### config.mk
export PLATFORM = ihp-sg13g2
export DESIGN_NAME = ibex_data_bus_arbiter
export DESIGN_NICKNAME = d
export VERILOG_FILES = /design/src/rtl/ibex_data_bus_arbiter.sv
export SDC_FILE = /design/constraint.sdc
export NUM_CORES = 1
export LEC_CHECK = 0
export BUFFER_PORTS_ARGS = -buffer_cell sg13g2_buf_2
export CORE_MARGIN = 20
export CORE_UTILIZATION = 28
export DETAILED_ROUTE_END_ITERATION = 7
export PLACE_DENSITY = 0.79
export SYNTH_ARGS = -nofsm -noshare
export SYNTH_HDL_FRONTEND = slang
export SYNTH_SLANG_ARGS = --single-unit
### constraint.sdc
create_clock -name clk_i -period 1 [get_ports clk_i]
set_input_delay 0.15 -clock clk_i [delete_from_list [all_inputs] [get_ports clk_i]]
set_output_delay 0.15 -clock clk_i [all_outputs]
set_load 0.005 [all_outputs]
### src/rtl/ibex_data_bus_arbiter.sv
// Two-host round-robin arbiter for the Ibex req/gnt/rvalid data bus.
// Requests are held on the device bus until granted; granted host ids queue so responses route in order.
module ibex_data_bus_arbiter #(
    parameter int unsigned AddrWidth      = 32,
    parameter int unsigned DataWidth      = 32,
    parameter int unsigned MaxOutstanding = 2
) (
    input  logic                   clk_i,
    input  logic                   rst_ni,

    input  logic                   h0_req_i,
    input  logic                   h0_we_i,
    input  logic [DataWidth/8-1:0] h0_be_i,
    input  logic [AddrWidth-1:0]   h0_addr_i,
    input  logic [DataWidth-1:0]   h0_wdata_i,
    output logic                   h0_gnt_o,
    output logic                   h0_rvalid_o,
    output logic [DataWidth-1:0]   h0_rdata_o,
    output logic                   h0_err_o,

    input  logic                   h1_req_i,
    input  logic                   h1_we_i,
    input  logic [DataWidth/8-1:0] h1_be_i,
    input  logic [AddrWidth-1:0]   h1_addr_i,
    input  logic [DataWidth-1:0]   h1_wdata_i,
    output logic                   h1_gnt_o,
    output logic                   h1_rvalid_o,
    output logic [DataWidth-1:0]   h1_rdata_o,
    output logic                   h1_err_o,

    output logic                   dev_req_o,
    output logic                   dev_we_o,
    output logic [DataWidth/8-1:0] dev_be_o,
    output logic [AddrWidth-1:0]   dev_addr_o,
    output logic [DataWidth-1:0]   dev_wdata_o,
    input  logic                   dev_gnt_i,
    input  logic                   dev_rvalid_i,
    input  logic [DataWidth-1:0]   dev_rdata_i,
    input  logic                   dev_err_i
);

    localparam int unsigned CntW = $clog2(MaxOutstanding + 1);
    localparam int unsigned PtrW = (MaxOutstanding > 1) ? $clog2(MaxOutstanding) : 1;
    localparam logic [CntW-1:0] CntMax  = CntW'(MaxOutstanding);
    localparam logic [PtrW-1:0] PtrLast = PtrW'(MaxOutstanding - 1);

    typedef enum logic {
        ST_ARB,
        ST_LOCKED
    } state_e;

    state_e                state, state_next;
    logic                  owner, owner_next;
    logic                  rr_ptr, rr_ptr_next;
    logic [CntW-1:0]       count, count_next;
    logic [PtrW-1:0]       rd_ptr, wr_ptr;
    logic [MaxOutstanding-1:0] fifo_id;

    logic sel;
    logic req_raw;
    logic any_req;
    logic full;
    logic grant;
    logic push;
    logic pop;
    logic head;
    logic underflow;

    function automatic logic [PtrW-1:0] ptr_inc(input logic [PtrW-1:0] p);
        return (p == PtrLast) ? '0 : p + PtrW'(1);
    endfunction

    assign any_req = h0_req_i | h1_req_i;
    assign full    = (count == CntMax);

    always_comb begin
        state_next  = state;
        owner_next  = owner;
        rr_ptr_next = rr_ptr;
        sel         = 1'b0;
        req_raw     = 1'b0;
        unique case (state)
            ST_ARB: begin
                sel     = (h0_req_i && h1_req_i) ? rr_ptr : h1_req_i;
                req_raw = any_req && !full;
                if (req_raw && !dev_gnt_i) begin
                    state_next = ST_LOCKED;
                    owner_next = sel;
                end
            end
            ST_LOCKED: begin
                // Lock is only entered below the limit, so the held request ignores full.
                sel     = owner;
                req_raw = 1'b1;
                if (dev_gnt_i) begin
                    state_next = ST_ARB;
                end
            end
            default: state_next = ST_ARB;
        endcase
        dev_req_o = req_raw && rst_ni;
        grant     = dev_req_o && dev_gnt_i;
        if (grant) begin
            rr_ptr_next = ~sel;
        end
    end

    assign dev_we_o    = sel ? h1_we_i    : h0_we_i;
    assign dev_be_o    = sel ? h1_be_i    : h0_be_i;
    assign dev_addr_o  = sel ? h1_addr_i  : h0_addr_i;
    assign dev_wdata_o = sel ? h1_wdata_i : h0_wdata_i;

    assign h0_gnt_o = grant && !sel;
    assign h1_gnt_o = grant && sel;

    assign push      = grant;
    assign pop       = dev_rvalid_i && (count != '0);
    assign underflow = dev_rvalid_i && (count == '0);
    assign head      = fifo_id[rd_ptr];

    assign h0_rvalid_o = pop && !head;
    assign h1_rvalid_o = pop && head;
    assign h0_err_o    = pop && !head && dev_err_i;
    assign h1_err_o    = pop && head && dev_err_i;
    assign h0_rdata_o  = dev_rdata_i;
    assign h1_rdata_o  = dev_rdata_i;

    always_comb begin
        count_next = count;
        if (push && !pop) begin
            count_next = count + CntW'(1);
        end else if (pop && !push) begin
            count_next = count - CntW'(1);
        end
    end

    always_ff @(posedge clk_i or negedge rst_ni) begin
        if (!rst_ni) begin
            state  <= ST_ARB;
            owner  <= 1'b0;
            rr_ptr <= 1'b0;
            count  <= '0;
            rd_ptr <= '0;
            wr_ptr <= '0;
        end else begin
            state  <= state_next;
            owner  <= owner_next;
            rr_ptr <= rr_ptr_next;
            count  <= count_next;
            if (push) begin
                wr_ptr <= ptr_inc(wr_ptr);
            end
            if (pop) begin
                rd_ptr <= ptr_inc(rd_ptr);
            end
        end
    end

    // Host-id storage carries no control meaning until count covers it, so it is not reset.
    always_ff @(posedge clk_i) begin
        if (push) begin
            fifo_id[wr_ptr] <= sel;
        end
    end

    a_hold: assert property (@(posedge clk_i) disable iff (!rst_ni)
        dev_req_o && !dev_gnt_i |=> dev_req_o && $stable(dev_we_o) && $stable(dev_be_o)
                                    && $stable(dev_addr_o) && $stable(dev_wdata_o));
    a_gnt0_req: assert property (@(posedge clk_i) disable iff (!rst_ni) h0_gnt_o |-> h0_req_i);
    a_gnt1_req: assert property (@(posedge clk_i) disable iff (!rst_ni) h1_gnt_o |-> h1_req_i);
    a_count_max: assert property (@(posedge clk_i) disable iff (!rst_ni) count <= CntMax);
    a_one_gnt: assert property (@(posedge clk_i) disable iff (!rst_ni) !(h0_gnt_o && h1_gnt_o));
    a_one_rvalid: assert property (@(posedge clk_i) disable iff (!rst_ni) !(h0_rvalid_o && h1_rvalid_o));
    a_no_underflow: assert property (@(posedge clk_i) disable iff (!rst_ni) !underflow)
        else $warning("device response with no outstanding transaction dropped");

endmodule

# After elaboration in Yosys (flattened, before gate mapping)
# Index checks and enable logic that the tools add are counted.
[op_classes]
reduce_logical = 24
add_sub_neg = 4
n_mul = 0
muxes = 19
shifts = 0
eq_ne = 1
magnitude_cmp = 3
bitwise = 3
n_div = 0
[op_table]
columns = ["operator", "n"]
rows = [
  ["32-bit 2-to-1 mux", 2],
  ["1-bit logical AND", 15],
  ["1-bit 2-to-1 mux", 9],
  ["1-bit logical NOT", 6],
  ["1-bit case mux with 2 select lines", 3],
  ["1-bit by 2-bit < comparator with 1-bit output, second input constant", 2],
  ["2-bit 2-to-1 mux", 2],
  ["4-bit 2-to-1 mux", 1],
  ["2-bit nonzero test", 2],
  ["1-bit adder, second input constant", 2],
  ["2-bit by 1-bit adder with 2-bit output, second input constant", 1],
  ["2-bit bitwise mux", 1],
  ["2-bit == test, second input constant", 1],
  ["1-bit inverter", 2],
  ["2-bit AND reduction", 1],
  ["2-bit by 1-bit subtractor with 2-bit output, second input constant", 1],
  ["1-bit demux with 1-bit select", 1],
  ["1-bit greater-or-equal comparator, second input constant", 1],
  ["1-bit OR", 1],
]
[word_totals]
latch_bits = 0
word_cells = 61
output_inout_bits = 140
mem_count = 0
romBits = 0
ramBits = 0
register_bits = 9
inputBits = 177

# Logic depth before layout (Yosys ltp)
# Gate-level depths: netlist of run 1.
[depth]
word_depth = 10
ltp_mapped = 6

# Least setup slack after synthesis of run 1
# Ideal clock, no wire load.
[synth_path]
path_kind = "register -> output"
startpoint = "reg rr_ptr"
endpoint = "out dev_addr_o[0]"
arrival_ps = 789
slack_ps = 61
path_stages_with_launch = 6
n_path_buf = 2
path_cell_list = "dfrbpq_1 -> o21ai_1 -> o21ai_1 -> buf_8 -> buf_16 -> mux2_1"
[synth_via]
elab_chain_len = 3
[synth_rtl]
columns = ["element", "line_no", "rtl"]
rows = [
  ["start, declared", "54", "logic rr_ptr, rr_ptr_next;"],
  ["start signal, assigned", "148", "rr_ptr <= rr_ptr_next;"],
  ["1-bit 2-to-1 mux", "84", "sel = (h0_req_i && h1_req_i) ? rr_ptr : h1_req_i;"],
  ["1-bit case mux with 2 select lines", "82", "unique case (state)"],
  ["32-bit 2-to-1 mux", "110", "assign dev_addr_o = sel ? h1_addr_i : h0_addr_i;"],
  ["end, declared", "34", "output logic [AddrWidth-1:0] dev_addr_o,"],
]
# Every way passes these cells.

# Worst setup path after layout of run 1
[layout_path]
startpoint = "reg rr_ptr"
endpoint = "out dev_addr_o[24]"
# Same word-level chain as after synthesis.

==> results of run 1 <==
## worst max-delay path, stage by stage, from the launching register on
cell and delay, ns:
dfrbpq_2 0.19, o21ai_1 0.07, o21ai_1 0.13, buf_2 0.12
buf_8 0.08, buf_16 0.08, buf_1 0.08, mux2_1 0.16
buf_2 0.08
## path summary, 6_finish.rpt
| check | start | endpoint | slack (ns) | cells after the start |
|---|---|---|---|---|
| max in group asynchronous | rst_ni | owner$_DFFE_PN0P_ | 0.59 | 2 |
| worst max-delay path | rr_ptr$_DFFE_PN0P_ | dev_addr_o[24] | -0.30 | 8 |
| worst max register to register | count[0]$_DFFE_PN0P_ | owner$_DFFE_PN0P_ | 0.05 | 8 |
| min in group asynchronous | rst_ni | count[1]$_DFFE_PN0P_ | 0.38 | 2 |
| worst min register to register | rd_ptr$_DFFE_PN0P_ | rd_ptr$_DFFE_PN0P_ | 0.29 | 1 |
| worst min-delay path | dev_gnt_i | state$_DFF_PN0_ | 0.13 | 2 |
## power by group
group | total, µW | switching (µW) | internal (µW)
logic | 2760 | 924 | 1840
clock network | 190 | 77.3 | 113
registers | 772 | 61.2 | 711
## layer usage
| layer | wire length [µm] | share of wire (%) |
|---|---|---|
| Metal2 | 6680 | 51 |
| Metal5 | 11 | 0.084 |
| Metal4 | 435 | 3.3 |
| Metal3 | 5970 | 46 |
## metrics by stage
stage | std cells | hold WS, ns | utilization, % | power (µW)
final | 393 | 0.132 | 49.4 | 3720
after global routing | 393 | 0.128 | 49.4 | 3930
after CTS | 387 | 0.126 | 48.6 | 3630
after detailed placement | 367 | 0.291 | 45.5 | 3150
after global placement | 367 | 0.285 | 45.5 | 3110
after floorplan | 194 | 0.206 | - | 2330
## sequential cells by signal, summed over array words and instances (netlist names)
signal,count
count,2
rr_ptr,1
rd_ptr,1
state,1
wr_ptr,1
owner,1
fifo_id,2
## layout by cell type, fill, tap and decap left out
master and n:
buf_1 22, nor2_1 4, tiehi 2, a21oi_2 1, xor2_1 1, inv_2 1
dfrbpq_2 2, nand2b_2 1, inv_1 5, nand2_1 3, xnor2_1 3, mux2_1 73
nor2b_1 3, buf_16 6, nor2_2 1, buf_2 229, nor3_1 2, and2_1 3
nand2b_1 2, o21ai_1 4, nand3_1 1, buf_4 3, buf_8 10, dfrbpq_1 7
or2_2 1, mux2_2 3
## repair_timing
| action | in CTS | in global routing |
|---|---|---|
| pin swaps | 5 | 6 |
| setup endpoints to repair | 77 | 82 |
| hold buffers | 0 | 0 |
| setup buffers | 16 | 7 |
| gates resized for setup | 14 | 7 |
## kinds of logic after synthesis
group / count (synthesis) / share of synthesized area, %
AO/OA/AOI/OAI: 5 / 1.72
XOR/XNOR: 4 / 1.96
buffers and inverters: 77 / 28.2
flip-flops: 9 / 14.9
multiplexers: 76 / 46.8
other: 1 / 0.245
AND/OR/NAND/NOR: 21 / 6.13
## final cells by class
| type | count | area [µm²] |
|---|---|---|
| Sequential cell | 9 | 445 |
| Tie cell | 2 | 14.5 |
| Clock inverter | 1 | 5.44 |
| Timing Repair Buffer | 267 | 2750 |
| Inverter | 5 | 29.0 |
| Fill cell | 584 | 5090 |
| Clock buffer | 3 | 43.5 |
| Multi-Input combinational cell | 106 | 1680 |
==> run metrics, run 1 <==
TritonRoute pass-1 iters=4; GP Congestion=around 0.52; final net count=approximately 570; number of global-route vias before repair=just under 2k; wire length per cell=between 30 and 40 µm; crit-path max FO=7; I/O Buffers=220; Ant. Diodes=0; Clock Pin Slew Worst Setup and Hold Paths=0.04 ns; H-tree levels=1; Via-to-Cell Ratio=roughly 5.0; final slew viol count=0; core area=between 10000 and 15000 µm²; Synth warnings=1; worst vdd ir=around 5.6 mV; area post-placement=approximately 4600 µm²; drt drc=0; status=finished, violations left; HPWL Detailed=between 10 and 15 mm; top cells by area, synth=mux2_1 45%, buf_1 16%, dfrbpq_1 15%, buf_16 11%, mux2_2 2.0%; final worst path period share=130%; worst-case clock buffer depth=2; slew margin rel.=roughly nine tenths; Avg Cell Area, Syn=~15 µm²; Worst Tran Pin Value=between 0.2 and 0.25 ns; RSZ-0062 raised after global routing=true; Synth Flop Type=dfrbpq_1; Clock Sinks=9; Setup Skew=~0.004 ns; min cycle time layout=approximately 1.3 ns; final WL=roughly 13 mm; Synth top area share=between 40 and 50%; Post-Syn Instances=about 190; setup TNS=-17.78 ns; max-fanout violation count=0; Metal3 Usage GRT=between 10% and 20%; failing checks=setup timing; Design Area, Final=between 4000 and 5000 µm²; top-count cell post-synth=mux2_1; CTS Buf Count=3; Final ANT Viol Nets=0; first-pass GRT wire length=roughly 17 mm; fin worst setup slack=-0.300 ns; Tap Count=0; Metal4 Track Usage GR=0.511%; fraction of layout cells with a size suffix above 1=about 66%; Root Buffer=buf_4; pre-CTS WS=-0.283 ns; Post-synth top cells=73 x mux2_1, 64 x buf_1, 9 x dfrbpq_1; Worst setup EP type=primary output; Leakage=between 0.3 and 0.4 µW; gr ovfl total=0; GRT Total Usage=7.81%; Crit Path Category=reg2out; Die ar.=20400 µm²; f_max=769 MHz; Power Dens Cells=between 700 and 800 nW/µm²; Initial Util=29.4%; cell area after synthesis=roughly 3000 µm²; global route hottest layer=Metal2; Area Growth Syn to Fin=67.8%; Critical Path RT=about 0.85 ns; routed via count=between 1.5k and 2k; critical path launch point type=flop; Hold Crit Class=in2reg; Boundary Pins=between 300 and 400; synthesized flop and latch total=9; Final setup violation count=70; max-cap viol count=0; Metal2 GRT Util=19.2%; pin count of the biggest net entering global routing=9; Rows=26; CTS tree=done; cell taking the most area after synthesis=mux2_1; Iter 0 DRT Violations=71; count of cell types in the netlist=22; Die H=about 140 µm; Clk Latency, worst-skew pair=0.16 ns; Final Hold Viols=0; crit path DAT=around 1.2 ns; sequential fraction of the synthesis area=roughly 15%; antenna violations before repair=0; Die Wd=roughly 140 µm
Note: power is estimated with default switching activity, not from simulation.
==> run 2, diff against run 1 <==
--- a/config.mk
+++ b/config.mk
@@ -9,7 +9,8 @@
 export CORE_MARGIN = 20
 export CORE_UTILIZATION = 28
 export DETAILED_ROUTE_END_ITERATION = 7
-export PLACE_DENSITY = 0.79
+export PLACE_DENSITY_LB_ADDON = 0.08
+export SLEW_MARGIN = 25
 export SYNTH_ARGS = -nofsm -noshare
 export SYNTH_HDL_FRONTEND = slang
 export SYNTH_SLANG_ARGS = --single-unit
==> run 2 against run 1 <==
  * Clock power hardly changed
  * Global-route usage shrank 0.19 points
  * Core utilization shrank 1.8 points
  * Highest routed layer is now Metal4
  * Critical path depth is 1 lower
  * Clock-buffer cell count unchanged
  * Via count shrank 9.6%
  * The run still ends with setup timing unresolved
==> run metrics, run 2 (same netlist as run 1, synthesis figures left out) <==
hold_ws=0.122 ns; Die H=roughly 140 µm; antenna violations before repair=0; worst vdd ir=7.06 mV; fin worst setup slack=-0.304 ns; Clock Pin Slew Worst Setup and Hold Paths=~0.040 ns; f_max=767 MHz; Worst Tran Pin Value=between 0.2 and 0.25 ns; Setup Skew=roughly 0.00013 ns; GRT Total Usage=between 7 and 8%; Final Non-Filler Cells=~380; status=finished, violations left; Root Buffer=buf_4; Final ANT Viol Nets=0; Metal2 WL=6.15 mm; drt drc=0; Area Growth Syn to Fin=61.8%; Boundary Pins=around 320; routed via count=1783; H-tree levels=1; Hold Crit Class=in2reg; core area=about 10000 µm²; pin count of the biggest net entering global routing=9; crit-path max FO=8; final net count=roughly 560; setup TNS=-18.62 ns; area post-placement=approximately 4500 µm²; Inst Count DP=approximately 360; DR WL Metal3=just under 6 mm; number of global-route vias before repair=around 1.9k; wire length per cell=approximately 33 µm; Critical Path RT=roughly 0.85 ns; crit path DAT=1.15 ns; Clock Sinks=9; Leakage=approximately 0.37 µW; Ant. Diodes=0; hold depth=2; CTS Hold Bufs=0; CTS Buf Count=3; Clk Latency, worst-skew pair=0.16 ns; Metal4 routed WL=roughly 580 µm; largest registers=count: 2 flops, fifo_id: 2 flops; first-pass GRT wire length=16.4 mm; min cycle time layout=approximately 1.3 ns; max-fanout violation count=0; GP Congestion=approximately 0.57; Design Area, Final=around 4800 µm²; Power Dens Cells=about 730 nW/µm²; total power=approximately 3500 µW; Iter 0 DRT Violations=31; gr ovfl total=0; critical path launch point type=flop; final WL=12.5 mm; Crit Path Category=reg2out; Final Hold Viols=0; most frequent cells in the layout=223 x buf_2, 73 x mux2_1, 21 x buf_1, 9 x dfrbpq_1, 7 x buf_16; HPWL Detailed=between 10 and 15 mm; Die ar.=around 20000 µm²; slew margin rel.=91.9%; I/O Buffers=220; final slew viol count=0; CTS tree=done; Rows=26; Worst setup EP type=primary output; worst-case clock buffer depth=2; RSZ-0062 raised after global routing=true; commonest non-fill, non-tap cell in the layout=buf_2; Final setup violation count=just over 70; Tap Count=0; Die Wd=around 140 µm; fraction of layout cells with a size suffix above 1=approximately 64%; Via-to-Cell Ratio=about 4.7; cells on worst reg2reg path=5; failing checks=setup timing; Initial Util=slightly below 30%; TritonRoute pass-1 iters=4; final worst path period share=130%; max-cap viol count=0
[run 2: cell count changes in the layout (fill, tap and decap cells not counted)]
| cell | previous run | this run |
|---|---|---|
| buf_1 | 22 | 21 |
| nand2b_2 | 1 | 0 |
| dfrbpq_2 | 2 | 0 |
| buf_8 | 10 | 3 |
| nand2b_1 | 2 | 3 |
| buf_16 | 6 | 7 |
| buf_2 | 229 | 223 |
| dfrbpq_1 | 7 | 9 |
| buf_4 | 3 | 4 |
[run 2: report_power, final]
group          switching, µW  internal (µW)
Sequential              60.1            704
Clock                   77.9            113
Combinational            847           1680
Total                    984           2500
[run 2: worst paths after layout]
check | from | end | slack (ns)
worst max-delay path | rr_ptr$_DFFE_PN0P_ | dev_wdata_o[13] | -0.30
worst min-delay path | dev_gnt_i | state$_DFF_PN0_ | 0.12
worst max register to register | count[0]$_DFFE_PN0P_ | fifo_id[1]$_DFFE_PP_ | 0.07
worst min register to register | rd_ptr$_DFFE_PN0P_ | rd_ptr$_DFFE_PN0P_ | 0.29
max in group asynchronous | rst_ni | count[0]$_DFFE_PN0P_ | 0.59
min in group asynchronous | rst_ni | rr_ptr$_DFFE_PN0P_ | 0.39
[run 2: cell type report]
| class | instances | area, µm² |
|---|---|---|
| Multi-Input combinational cell | 106 | 1670 |
| Clock inverter | 1 | 5.44 |
| Timing Repair Buffer | 255 | 2580 |
| Fill cell | 601 | 5260 |
| Sequential cell | 9 | 441 |
| Clock buffer | 3 | 43.5 |
| Inverter | 5 | 29.0 |
| Tie cell | 2 | 14.5 |
[run 2: metrics by stage]
| stage | setup WS, ns | utilization, % |
|---|---|---|
| 2_1_floorplan | 0.0608 | - |
| 3_3_place_gp | -0.212 | 44.9 |
| 3_5_place_dp | -0.229 | 44.9 |
| 4_1_cts | -0.318 | 46.4 |
| 5_1_grt | -0.388 | 47.6 |
| 6_report | -0.304 | 47.6 |
[run 2: what timing repair did]
action / 4_1_cts / 5_1_grt
setup endpoints to repair: 73 / 76
gates resized for setup: 8 / 5
pin swaps: 4 / 3
gates cloned: 0 / 0
hold endpoints to repair: 0 / 0
setup buffers: 6 / 10
[run 2: critical path, cell delays in order (launching register included)]
cell and delay, ns:
dfrbpq_1 0.18, o21ai_1 0.09, o21ai_1 0.17, buf_8 0.15, buf_16 0.09, buf_16 0.07
mux2_1 0.16, buf_2 0.08
[run 2: layer usage]
layer | share of wire (%) | vias up | global-route usage [%]
Metal1 | - | 969 | -
Metal2 | 49 | 748 | 17.7
Metal3 | 46 | 66 | 11.9
Metal4 | 4.6 | 0 | 1.79
Metal5 | 0 | - | 0
==> run 3, diff against run 2 <==
--- a/config.mk
+++ b/config.mk
@@ -10,6 +10,7 @@
 export CORE_UTILIZATION = 28
 export DETAILED_ROUTE_END_ITERATION = 7
 export PLACE_DENSITY_LB_ADDON = 0.08
+export SETUP_SLACK_MARGIN = 0.05
 export SLEW_MARGIN = 25
 export SYNTH_ARGS = -nofsm -noshare
 export SYNTH_HDL_FRONTEND = slang
==> run 3 against run 2 <==
  * The run still ends with setup timing unresolved
  * Sequential power about the same
  * Routed wire length barely moved
  * Sequential share of layout area shrank 0.062 points
  * Design area is 0.68% higher
  * First-iteration DRC count did not move
  * Flip-flop and latch count unchanged
  * Worst setup slack worse by 0.0051 ns
  * Clock power about the same
  * Non-clock buffer count unchanged
  * Largest cell class unchanged
  * Core utilization up 0.33 points
  * Highest routed layer unchanged
==> run metrics, run 3 (same netlist as run 1, synthesis figures left out) <==
status=finished, violations left; failing checks=setup timing; slowest CP cell=dfrbpq_1; Final Util=a little under half; worst r2r src=count[0]$_DFFE_PN0P_; Final ANT Viol Nets=0; drt drc=0; worst-case clock buffer depth=2; Root Buffer=buf_4; Via-to-Cell Ratio=between 4 and 5; Iter 0 DRT Violations=31; Power Dens Cells=730 nW/µm²; RR Endpoint=fifo_id[1]$_DFFE_PP_; Ant. Diodes=0; critical path launch point type=flop; pin count of the biggest net entering global routing=9; I/O Buffers=220; Hold Crit Class=in2reg; slowest stage delay, CP=0.18 ns; fraction of layout cells with a size suffix above 1=between 60% and 70%; Clock Sinks=9; Crit Path Category=reg2out; largest registers=count: 2 flops, fifo_id: 2 flops; GP Congestion=roughly 0.57; antenna violations before repair=0; f_max=~760 MHz; TritonRoute pass-1 iters=4; fin worst setup slack=-0.309 ns; Worst Tran Pin Value=0.200 ns; hold path startpoint=dev_gnt_i; gr ovfl total=0; Design Area, Final=4820 µm²; Metal2 WL=a little over 6 mm; routed via count=1791; final slew viol count=0; crit-path max FO=8; Final Hold Viols=0; Crit path max-delay family=buffers and inverters; Tap Count=0; Metal4 routed WL=566 µm; slew margin rel.=92.0%; Critical Path RT=approximately 0.85 ns; DR WL Metal3=5.79 mm; Clk Latency, worst-skew pair=around 0.16 ns; hold depth=2; HPWL Detailed=approximately 11 mm; commonest non-fill, non-tap cell in the layout=buf_2; Inst Count DP=roughly 360; Area Growth Syn to Fin=62.9%; Boundary Pins=317; CTS tree=done; Die H=roughly 140 µm; CTS Buf Count=3; Die ar.=~20000 µm²; most frequent cells in the layout=222 x buf_2, 72 x mux2_1, 20 x buf_1, 9 x dfrbpq_1, 7 x buf_16; first-pass GRT wire length=~16 mm; critical path cell sequence=o21ai_1 > o21ai_1 > buf_8 > buf_16 > buf_16 > mux2_1 > buf_2; total power=about 3500 µW; Fill cells=roughly 600; RSZ-0062 raised after global routing=true; Leakage=between 0.3 and 0.4 µW; cells on worst reg2reg path=5; reg-to-reg slack, setup=approximately 0.06 ns; crit path buf inv count=4; final net count=~560; worst vdd ir=around 7 mV; Die Wd=between 100 and 150 µm; final WL=approximately 13 mm; Worst setup EP type=primary output; area post-placement=approximately 4500 µm²; CTS Hold Bufs=0; Clock Pin Slew Worst Setup and Hold Paths=0.04 ns; Rows=26; setup TNS=-19.06 ns; Final setup violation count=roughly 70; Initial Util=between 20% and 30%; core area=roughly 10000 µm²; Setup Skew=about 0.00038 ns; min cycle time layout=1.31 ns; Final Non-Filler Cells=381; final worst path period share=131%; max-cap viol count=0; H-tree levels=1; number of global-route vias before repair=around 1.9k; GRT Total Usage=about 7.6%; destination of the worst hold path=state$_DFF_PN0_; wire length per cell=approximately 33 µm; crit path DAT=about 1.2 ns; max-fanout violation count=0
[run 3: cell types whose count changed in the layout (fill, tap and decap cells not counted)]
| cell | delta |
|---|---|
| buf_8 | +2 |
| mux2_1 | -1 |
| buf_1 | -1 |
| buf_2 | -1 |
| mux2_2 | +1 |
[run 3: layout make-up]
cell class / count / area [µm²] / area share, %
clock buffers: 3 / 43.5 / 0.904
tie cells: 2 / 14.5 / 0.301
repair buffers: 255 / 2610 / 54.1
flip-flops and latches: 9 / 441 / 9.15
multi-input cells: 106 / 1680 / 34.8
inverters: 5 / 29.0 / 0.602
clock inverters: 1 / 5.44 / 0.113
[run 3: layer usage]
metal,share of wire (%),global-route usage (%)
Metal5,0,0
Metal4,4.5,1.79
Metal3,46,11.9
Metal2,49,17.7
[run 3: metrics by stage]
step	hold WS (ns)	setup WS (ns)
finish	0.123	-0.309
global route	0.119	-0.385
CTS	0.115	-0.318
detailed placement	0.283	-0.229
global placement	0.287	-0.212
floorplan	0.206	0.0608
[run 3: repair_timing]
item                                    in CTS  in global routing
endpoints found under the hold margin        0                  0
endpoints found under the setup margin      74                 81
pin swaps                                    4                  3
setup buffers                                6                 10
gates resized for setup                      8                  8
[run 3: worst max path at each step]
stage	depth (start not counted)	startpoint	slack [ns]	end
6_report	7	rr_ptr$_DFFE_PN0P_	-0.31	dev_wdata_o[13]
5_1_grt	7	rr_ptr$_DFFE_PN0P_	-0.38	dev_addr_o[0]
4_1_cts	7	rr_ptr$_DFFE_PN0P_	-0.32	dev_wdata_o[13]
3_5_place_dp	8	h0_req_i	-0.23	dev_wdata_o[8]
3_3_place_gp	8	h0_req_i	-0.21	dev_wdata_o[7]
2_1_floorplan	5	rr_ptr$_DFFE_PN0P_	0.06	dev_addr_o[0]
[run 3: report_power, final]
part	internal, µW	total [µW]	switching [µW]
logic	1710	2560	850
registers	704	765	60.9
clock network	113	191	78.3
total	2530	3520	989
